**config.mk**
```make
export PLATFORM = asap7
export DESIGN_NAME = pushbutton_in_port
export DESIGN_NICKNAME = d
export VERILOG_FILES = /design/src/rtl/pushbutton_in_port_pkg.sv /design/src/rtl/pushbutton_in_port_debounce_bit.sv /design/src/rtl/pushbutton_in_port.sv
export SDC_FILE = /design/constraint.sdc
export NUM_CORES = 1
export LEC_CHECK = 0
export ABC_CLOCK_PERIOD_IN_PS = 490
export BUFFER_PORTS_ARGS = -buffer_cell BUFx2_ASAP7_75t_R
export CORE_MARGIN = 0.75
export CORE_UTILIZATION = 52
export CORNER = WC
export DETAILED_ROUTE_END_ITERATION = 8
export GPL_ROUTABILITY_DRIVEN = 0
export HOLD_SLACK_MARGIN = 6.0
export PLACE_DENSITY = 0.78
export SYNTH_ARGS = -nofsm -noshare
export SYNTH_HDL_FRONTEND = slang
export SYNTH_HIERARCHICAL = 1
export SYNTH_MINIMUM_KEEP_SIZE = 0
export SYNTH_SLANG_ARGS = --single-unit
```
**constraint.sdc**
```tcl
# times in ps, capacitances in fF
create_clock -name clock -period 490 [get_ports clock]
set_input_delay 73.5 -clock clock [delete_from_list [all_inputs] [get_ports clock]]
set_output_delay 73.5 -clock clock [all_outputs]
set_load 0.5 [all_outputs]
```
**src/rtl/pushbutton_in_port_pkg.sv**
```systemverilog
// Shared constants for the 4-bit uP input-port path (button width, debounce defaults).
package pushbutton_in_port_pkg;

    localparam int unsigned IO_WIDTH            = 4;
    localparam int unsigned DEBOUNCE_CYCLES_DEF = 8;
    localparam int unsigned CNT_W_DEF           = 4;

    typedef logic [IO_WIDTH-1:0] nibble_t;

endpackage : pushbutton_in_port_pkg

```
**src/rtl/pushbutton_in_port_debounce_bit.sv**
```systemverilog
// One button bit: two-flop synchronizer, stability counter and debounced level.
// rise_c flags the edge at which the debounced level is about to go 0->1.
module debounce_bit
    import pushbutton_in_port_pkg::*;
#(
    parameter int unsigned DEBOUNCE_CYCLES = DEBOUNCE_CYCLES_DEF,
    parameter int unsigned CNT_W           = CNT_W_DEF
) (
    input  logic clock,
    input  logic reset,
    input  logic raw,
    output logic stable,
    output logic rise_c
);

    localparam logic [CNT_W-1:0] CNT_MAX = CNT_W'(DEBOUNCE_CYCLES - 1);

    logic             sync1;
    logic             sync2;
    logic [CNT_W-1:0] cnt;
    logic             differ_c;
    logic             expire_c;

    // Qualify a level change once it has persisted for DEBOUNCE_CYCLES edges.
    always_comb begin
        differ_c = (sync2 != stable);
        expire_c = differ_c && (cnt == CNT_MAX);
        rise_c   = expire_c && sync2;
    end

    // Metastability guard for the asynchronous button input.
    always_ff @(posedge clock or negedge reset) begin
        if (!reset) begin
            sync1 <= 1'b0;
            sync2 <= 1'b0;
        end else begin
            sync1 <= raw;
            sync2 <= sync1;
        end
    end

    // Count consecutive disagreeing cycles; any agreement restarts the count.
    always_ff @(posedge clock or negedge reset) begin
        if (!reset) begin
            cnt    <= '0;
            stable <= 1'b0;
        end else if (!differ_c) begin
            cnt    <= '0;
        end else if (expire_c) begin
            cnt    <= '0;
            stable <= sync2;
        end else begin
            cnt    <= cnt + CNT_W'(1);
        end
    end

endmodule : debounce_bit

```
**src/rtl/pushbutton_in_port.sv**
```systemverilog
// uP IN-port responder: debounced pushbutton nibble presented on the data bus during reads.
// Optional build macro PB_STICKY_LATCH_EN: presses are latched until the uP reads them;
// without it the port reports the live debounced level and reads have no side effect.
module pushbutton_in_port
    import pushbutton_in_port_pkg::*;
#(
    parameter int unsigned WIDTH           = IO_WIDTH,
    parameter int unsigned DEBOUNCE_CYCLES = DEBOUNCE_CYCLES_DEF,
    parameter int unsigned CNT_W           = CNT_W_DEF
) (
    input  logic             clock,
    input  logic             reset,
    input  logic [WIDTH-1:0] buttons_raw,
    input  logic             rd_en,
    output logic [WIDTH-1:0] data_out,
    output logic             data_oe,
    output logic             event_pending
);

    logic [WIDTH-1:0] stable;
    logic [WIDTH-1:0] rise_c;

    // Independent debouncer per button bit.
    for (genvar i = 0; i < WIDTH; i++) begin : g_bit
        debounce_bit #(
            .DEBOUNCE_CYCLES (DEBOUNCE_CYCLES),
            .CNT_W           (CNT_W)
        ) u_debounce_bit (
            .clock  (clock),
            .reset  (reset),
            .raw    (buttons_raw[i]),
            .stable (stable[i]),
            .rise_c (rise_c[i])
        );
    end

`ifdef PB_STICKY_LATCH_EN
    logic [WIDTH-1:0] sticky;

    // Latch presses until read; a press landing on the read edge survives it.
    always_ff @(posedge clock or negedge reset) begin
        if (!reset) begin
            sticky <= '0;
        end else begin
            sticky <= (sticky & ~{WIDTH{rd_en}}) | rise_c;
        end
    end

    // Report latched presses together with buttons still held.
    always_comb begin
        data_out = sticky | stable;
    end
`else
    logic unused_rise;

    // Level mode: report the live debounced buttons.
    always_comb begin
        data_out    = stable;
        unused_rise = ^rise_c;
    end
`endif

    // Bus enable follows the read strobe in the same cycle; poll flag from presented nibble.
    always_comb begin
        data_oe       = rd_en;
        event_pending = |data_out;
    end

endmodule : pushbutton_in_port

```
=== Word level (Yosys, flattened, before mapping) ===
Cells that the tools add are included.
Widths: inputs -> output; s select.

* Equality and inequality tests: 8
* Add/sub/neg operators: 4
* Multiplexer cells: 8
* Reductions and logical operators: 9

{| class="wikitable"
|+ Operator list
! kind !! number
|-
| $mux 4 || 8
|-
| $add 4x1->4 const B || 4
|-
| $eq 4x3->1 const B || 4
|-
| $reduce_and 2->1 || 4
|-
| $logic_and 1x1->1 || 4
|-
| $ne 1x1->1 || 4
|-
| $reduce_or 4->1 || 1
|}

* Output and inout bits: 6
* Flip-flop bits (word level): 28

=== Depth between registers and ports, before layout ===
Gate-level depths: netlist (run 1).

* Word-level depth: 4
* Depth in mapped cells: 3

=== Modules after synthesis ===
The synthesis (run 1) kept the hierarchy.

{| class="wikitable"
|+ Modules (own cells, without submodules)
! module !! sequential area each (um^2) !! instances !! area each (um^2) !! cells each
|-
| debounce_bit || 2.654 || 4 || 4.330 || 25
|-
| pushbutton_in_port || 0.000 || 1 || 0.175 || 2
|}

=== Worst setup path after synthesis (run 1) ===
OpenSTA, ideal clock, no wires.

* Kind: reg2reg
* Start point: register g_bit[0].u_debounce_bit.cnt[0]
* End point: register g_bit[0].u_debounce_bit.stable
* Clock period less this slack: 263.7 ps
* Stages on the path, launching flop included: 4
* Arrival time: 252.9 ps
* Library setup time: 10.8 ps
* Path buffers: 0
* Path slack: 226.3 ps
* Path through: DFFASRHQNx1 -> OR3x1 -> OR3x1 -> AND2x4

* Longest elaborated chain between the ends: 3

{| class="wikitable"
|+ RTL lines
! what !! line !! RTL
|-
| start: declaration || pushbutton_in_port_debounce_bit.sv:20 || <nowiki>logic [CNT_W-1:0] cnt;</nowiki>
|-
| start signal: assignment || pushbutton_in_port_debounce_bit.sv:53 || <nowiki>cnt <= cnt + CNT_W'(1);</nowiki>
|-
| $eq 4x3->1 || pushbutton_in_port_debounce_bit.sv:27 || <nowiki>expire_c = differ_c && (cnt == CNT_MAX);</nowiki>
|-
| $logic_and 1x1->1 || pushbutton_in_port_debounce_bit.sv:27 ||
|-
| $reduce_and 2->1 (no line) || n/a ||
|-
| end signal: assignment || pushbutton_in_port_debounce_bit.sv:51 || <nowiki>stable <= sync2;</nowiki>
|-
| end: declaration || pushbutton_in_port_debounce_bit.sv:12 || <nowiki>output logic stable,</nowiki>
|}

Every way passes these cells.
A chain may end at the register's enable or synchronous reset.

=== Final worst setup path (run 1) ===
* Start point: register g_bit[1].u_debounce_bit.stable
* End point: output event_pending

* Longest elaborated chain between the ends: 1

{| class="wikitable"
|+ RTL lines
! what !! line !! RTL
|-
| start: declaration || pushbutton_in_port_debounce_bit.sv:12 ||
|-
| start signal: assignment || pushbutton_in_port_debounce_bit.sv:51 ||
|-
| $reduce_or 4->1 || pushbutton_in_port.sv:66 || <nowiki>event_pending = |data_out;</nowiki>
|-
| end: declaration || pushbutton_in_port.sv:17 || <nowiki>output logic event_pending</nowiki>
|}

Every way passes these cells.

==> results.tsv, run 1 <==
metric	value	unit
worst-skew pair later-pin latency	77	ps
H-tree Lvls	1	
crit path launch type	flip-flop	
root buf cell	BUFx2	
Starting Density	52.7	%
Clock Path Buffers	2	
Initial DRC Count	19	
Nets	151	
global-route wire length before repair	379	um
hold-fix buffers at CTS	4	
max capacitance violation total	0	
fill count	150	
post_cts resized	0	
CTS sink cnt	28	
HP Class	in -> async	
FMAX	2650	MHz
power per cell area	6750	nW/um^2
CTS tree	built	
GR Util All Layers	5.85	%
CP arrival	303	ps
post-CTS setup buffer count	0	
RSZ-0062 raised after global routing	false	
Leakage	170	nW
drt via density	5.02	
vias in the first global route	885	
crit path time final	377	ps
final setup TNS	0	ps
Slew Limit Fails	0	
sequential cell area	10.6	um^2
Tcrit/Tclk final	76.9	%
vias after detailed routing	928	
Post-Synthesis Cell Area	17.1	um^2
Ports	13	
CP required	417	ps
Syn-to-layout area delta	22.3	%
Synth Warn #	36	
Final ANT Viol Nets	0	
Fin. Hold Viols	0	
pre-CTS setup slack	213	ps
setup violators final	0	
kind of critical path	reg -> out	
Sw Pwr	0.0000467	W
overall die height	7.23	um
Num CTS Buffers	3	
share of cells above drive strength 1	29.4	%
Slowest-stage cell, CP	DFFASRHQNx1	
post-detail-place hpwl	163	um
clk slew on worst S/H paths	72	ps
Port Buffers	10	
Post-Syn Area per Cell	0.174	um^2
first drt pass iteration count	3	
clk_skew	10.2	ps
outcome	finished, final reports clean	
pin count of the biggest net entering global routing	29	
CP max FO	3	
Worst path max stage delay	108	ps
most frequent cells in the layout	28 x DFFASRHQNx1, 28 x TIEHIx1, 21 x BUFx2, 16 x INVx1	
die width	7.23	um
Internal Power	0.0000942	W
Slew @ Worst Pin	180	ps
clock group share of total power	14.8	%
Worst Setup End Kind	output pin	
Antenna Cells	0	
Die Area	52.3	um^2
core footprint	32.5	um^2
Routed Wire Length	212	um
multi-input logic area	5.53	um^2
Std-Cell Rows	21	
post-synthesis cell count	98	
residual DRC count	0	
VDD IR max	4900	uV
grt total ovfl	0	
Reg power frac	51.5	%
combinational share of power	33.7	%
drt wl/cell	1.15	um
max_slew headroom	43.8	%
final worst slack	113	ps
sw frac	33.1	%
worst path cell trace	INVx1 -> OR4x1 -> BUFx2	
layer usage:
layer / global-route usage [%] / vias to the layer above / wire (um) / part of all wire, %
M4: 1.80 / 9 / 17 / 8.0
M7: 0 / - / 0 / 0
M2: 12.5 / 521 / 80 / 38
M3: 12.4 / 34 / 109 / 51
M5: 2.08 / 0 / 4 / 1.9
M6: 0 / 0 / 0 / 0
M1: - / 364 / - / -
worst max-delay path: cells and delay by family (launching register included):
family | cells | cell delay [ps]
flops | 1 | 108
buf+inv | 2 | 58
simple gates | 1 | 60
power groups by stage:
stage	combinational, W	clock (W)	sequential (W)
floorplan	0.0000386	0	0.0000721
detailed placement	0.0000466	0	0.0000741
global route	0.0000503	0.0000231	0.0000739
global placement	0.0000462	0	0.0000731
CTS	0.0000474	0.0000214	0.0000727
finish	0.0000476	0.0000209	0.0000726
path summary, 6_finish.rpt:
check | cells after the start | end | slack [ps] | from
max | 3 | event_pending | 113 | g_bit[1].u_debounce_bit/stable
min | 1 | g_bit[0].u_debounce_bit/stable | 14 | reset
max reg2reg | 3 | g_bit[0].u_debounce_bit/stable | 212 | g_bit[0].u_debounce_bit/cnt[0]
min reg2reg | 1 | g_bit[1].u_debounce_bit/sync2 | 65 | g_bit[1].u_debounce_bit/sync1
max in group asynchronous | 1 | g_bit[2].u_debounce_bit/sync2 | 428 | reset
min in group clock | 3 | g_bit[1].u_debounce_bit/sync1 | 34 | buttons_raw[1]
registers in the layout (all words and copies together), names as in the netlist:
name / count
g_bit.u_debounce_bit/sync1: 4
g_bit.u_debounce_bit/sync2: 4
g_bit.u_debounce_bit/cnt: 16
g_bit.u_debounce_bit/stable: 4
per-stage QoR:
stage	area (um^2)	hold slack, ps	utilization [%]	total power, W	std cells
after floorplan	18.1	45.3	-	0.000111	122
after global placement	20.0	68.5	61.7	0.000119	173
after detailed placement	20.0	67.9	61.7	0.000121	173
after CTS	20.6	6.70	63.5	0.000141	181
after global routing	20.9	14.7	64.4	0.000147	185
final	20.9	14.2	64.4	0.000141	185
cell type report:
class,count,share of cell area (%)
timing repair buffer,18,6.28
tap,42,5.86
clock inverter,1,0.349
multi-input combinational,49,26.4
inverter,16,3.35
sequential,28,50.8
tie,28,5.86
clock buffer,3,1.05
Power figures use the tool's default switching activity.
==> run 2, diff against run 1 <==
--- a/config.mk
+++ b/config.mk
@@ -5,7 +5,7 @@
 export SDC_FILE = /design/constraint.sdc
 export NUM_CORES = 1
 export LEC_CHECK = 0
-export ABC_CLOCK_PERIOD_IN_PS = 490
+export ABC_CLOCK_PERIOD_IN_PS = 330
 export BUFFER_PORTS_ARGS = -buffer_cell BUFx2_ASAP7_75t_R
 export CORE_MARGIN = 0.75
 export CORE_UTILIZATION = 52
@@ -13,7 +13,7 @@
 export DETAILED_ROUTE_END_ITERATION = 8
 export GPL_ROUTABILITY_DRIVEN = 0
 export HOLD_SLACK_MARGIN = 6.0
-export PLACE_DENSITY = 0.78
+export PLACE_DENSITY = 0.81
 export SYNTH_ARGS = -nofsm -noshare
 export SYNTH_HDL_FRONTEND = slang
 export SYNTH_HIERARCHICAL = 1
==> constraint.sdc (replaced) <==
# times in ps, capacitances in fF
create_clock -name clock -period 330 [get_ports clock]
set_input_delay 49.5 -clock clock [delete_from_list [all_inputs] [get_ports clock]]
set_output_delay 49.5 -clock clock [all_outputs]
set_load 0.5 [all_outputs]
==> run 2 against run 1 <==
  * The run now ends with setup timing unresolved
  * Combinational power rose by 69%
  * Total power rose by 53%
  * Global-route usage rose by 0.30 points
  * Routed wire length rose by 5.7%
  * Sequential cell count did not move
  * Sequential power rose by 47%
  * Via count rose by 4.0%
  * Largest power group unchanged
  * Critical path depth did not move
==> results.tsv, run 2 (synthesis results as in run 1) <==
metric	value	unit
first drt pass iteration count	2	
worst-skew pair later-pin latency	74	ps
sw frac	32.4	%
Tcrit/Tclk final	101	%
clk_skew	8.31	ps
max capacitance violation total	0	
pin count of the biggest net entering global routing	29	
HP Class	in -> reg	
Ports	13	
fill count	152	
worst path cell trace	INVx2 -> OR4x1 -> BUFx3	
combinational share of power	37.2	%
Routed Wire Length	224	um
H-tree Lvls	1	
Nets	160	
Slew Limit Fails	0	
Port Buffers	10	
Leakage	183	nW
Fin. Hold Viols	0	
pre-CTS setup slack	56.0	ps
vias in the first global route	982	
final worst slack	-4.75	ps
power per cell area	10000	nW/um^2
Worst path max stage delay	105	ps
failing checks	setup timing	
delay-heaviest family, CP	flip-flops	
CP arrival	285	ps
Final ANT Viol Nets	0	
Hold Worst Slack	14.1	ps
design area	21.5	um^2
vias after detailed routing	965	
Clock Path Buffers	2	
clock group share of total power	13.1	%
max_slew headroom	42.6	%
global-route wire length before repair	403	um
drt wl/cell	1.16	um
outcome	complete, but fails checks	
FMAX	2990	MHz
most frequent cells in the layout	28 x BUFx2, 28 x DFFASRHQNx1, 28 x TIEHIx1, 15 x INVx1	
Largest Register	g_bit.u_debounce_bit/cnt	
crit path launch type	flip-flop	
Slew @ Worst Pin	184	ps
max reg flops	16	
Num CTS Buffers	3	
Syn-to-layout area delta	25.9	%
Starting Density	52.7	%
Antenna Cells	0	
Slowest-stage cell, CP	DFFASRHQNx1	
Die Area	52.3	um^2
drt via density	5.00	
CP max FO	2	
VDD IR max	6540	uV
Worst Setup End Kind	output pin	
root buf cell	BUFx2	
core footprint	32.5	um^2
Std-Cell Rows	21	
Buf/Inv on CP	2	
clk slew on worst S/H paths	66	ps
final setup TNS	-4.75	ps
CP required	281	ps
post-detail-place hpwl	165	um
residual DRC count	0	
Sw Pwr	0.0000700	W
Initial DRC Count	12	
grt total ovfl	0	
CTS sink cnt	28	
kind of critical path	reg -> out	
die width	7.23	um
Post-DP Area	20.0	um^2
RSZ-0062 raised after global routing	true	
setup violators final	1	
crit path time final	335	ps
Reg power frac	49.7	%
CTS tree	built	
Internal Power	0.000146	W
GR Util All Layers	6.16	%
overall die height	7.23	um
share of cells above drive strength 1	33.8	%
## run 2: changes by cell type in the layout (fill, tap and decap cells not counted), sizes merged
cell / before / now
BUF: 21 / 30
INV: 17 / 16
## run 2: final cells by class
class / instances / area, um^2 / area share, %
inverters: 16 / 0.714 / 3.32
well taps: 42 / 1.22 / 5.69
clock buffers: 3 / 0.219 / 1.02
multi-input cells: 49 / 5.53 / 25.7
repair buffers: 27 / 2.00 / 9.28
tie cells: 28 / 1.22 / 5.69
flip-flops and latches: 28 / 10.6 / 49.3
## run 2: timing repair
| item | 4_1_cts | 5_1_grt |
|---|---|---|
| resized for setup | 2 | 1 |
| hold endpoints to repair | 32 | 0 |
| setup buffers | 8 | 0 |
| pin swaps | 1 | 0 |
| hold buffers | 9 | 0 |
| endpoints found under the setup margin | 1 | 2 |
## run 2: layer usage
layer / routed length, um / vias up / global-route usage (%)
M1: - / 381 / -
M2: 81 / 540 / 12.6
M3: 121 / 35 / 13.7
M4: 15 / 9 / 1.64
M5: 5 / 0 / 2.17
M6: 0 / 0 / 0
M7: 0 / - / 0
## run 2: final timing paths
path	slack (ps)	end	depth (start not counted)	start
worst max-delay path	-5	event_pending	3	g_bit[1].u_debounce_bit/stable
worst min-delay path	14	g_bit[2].u_debounce_bit/sync1	3	buttons_raw[2]
worst max register to register	55	g_bit[0].u_debounce_bit/stable	3	g_bit[0].u_debounce_bit/cnt[0]
worst min register to register	58	g_bit[1].u_debounce_bit/sync2	1	g_bit[1].u_debounce_bit/sync1
max in group asynchronous	263	g_bit[1].u_debounce_bit/sync1	2	reset
min in group asynchronous	16	g_bit[2].u_debounce_bit/stable	2	reset
## run 2: power by group through the flow
stage	sequential [W]	clock [W]	combinational, W
after global placement	0.000108	0	0.0000686
after floorplan	0.000107	0	0.0000573
after global routing	0.000109	0.0000306	0.0000851
after CTS	0.000107	0.0000289	0.0000804
final	0.000107	0.0000284	0.0000804
after detailed placement	0.000110	0	0.0000693
## run 2: metrics by stage
step / instances / utilization [%] / power [W]
after CTS: 193 / 66.3 / 0.000217
final: 193 / 66.3 / 0.000216
after global routing: 193 / 66.3 / 0.000225
after global placement: 173 / 61.7 / 0.000177
after detailed placement: 173 / 61.7 / 0.000179
after floorplan: 122 / - / 0.000164
## run 2: worst register-to-register path, delay by kind of cell, from the launching register on
kind,cells,stage delay (ps)
and+or+nand+nor,3,149
DFF,1,135
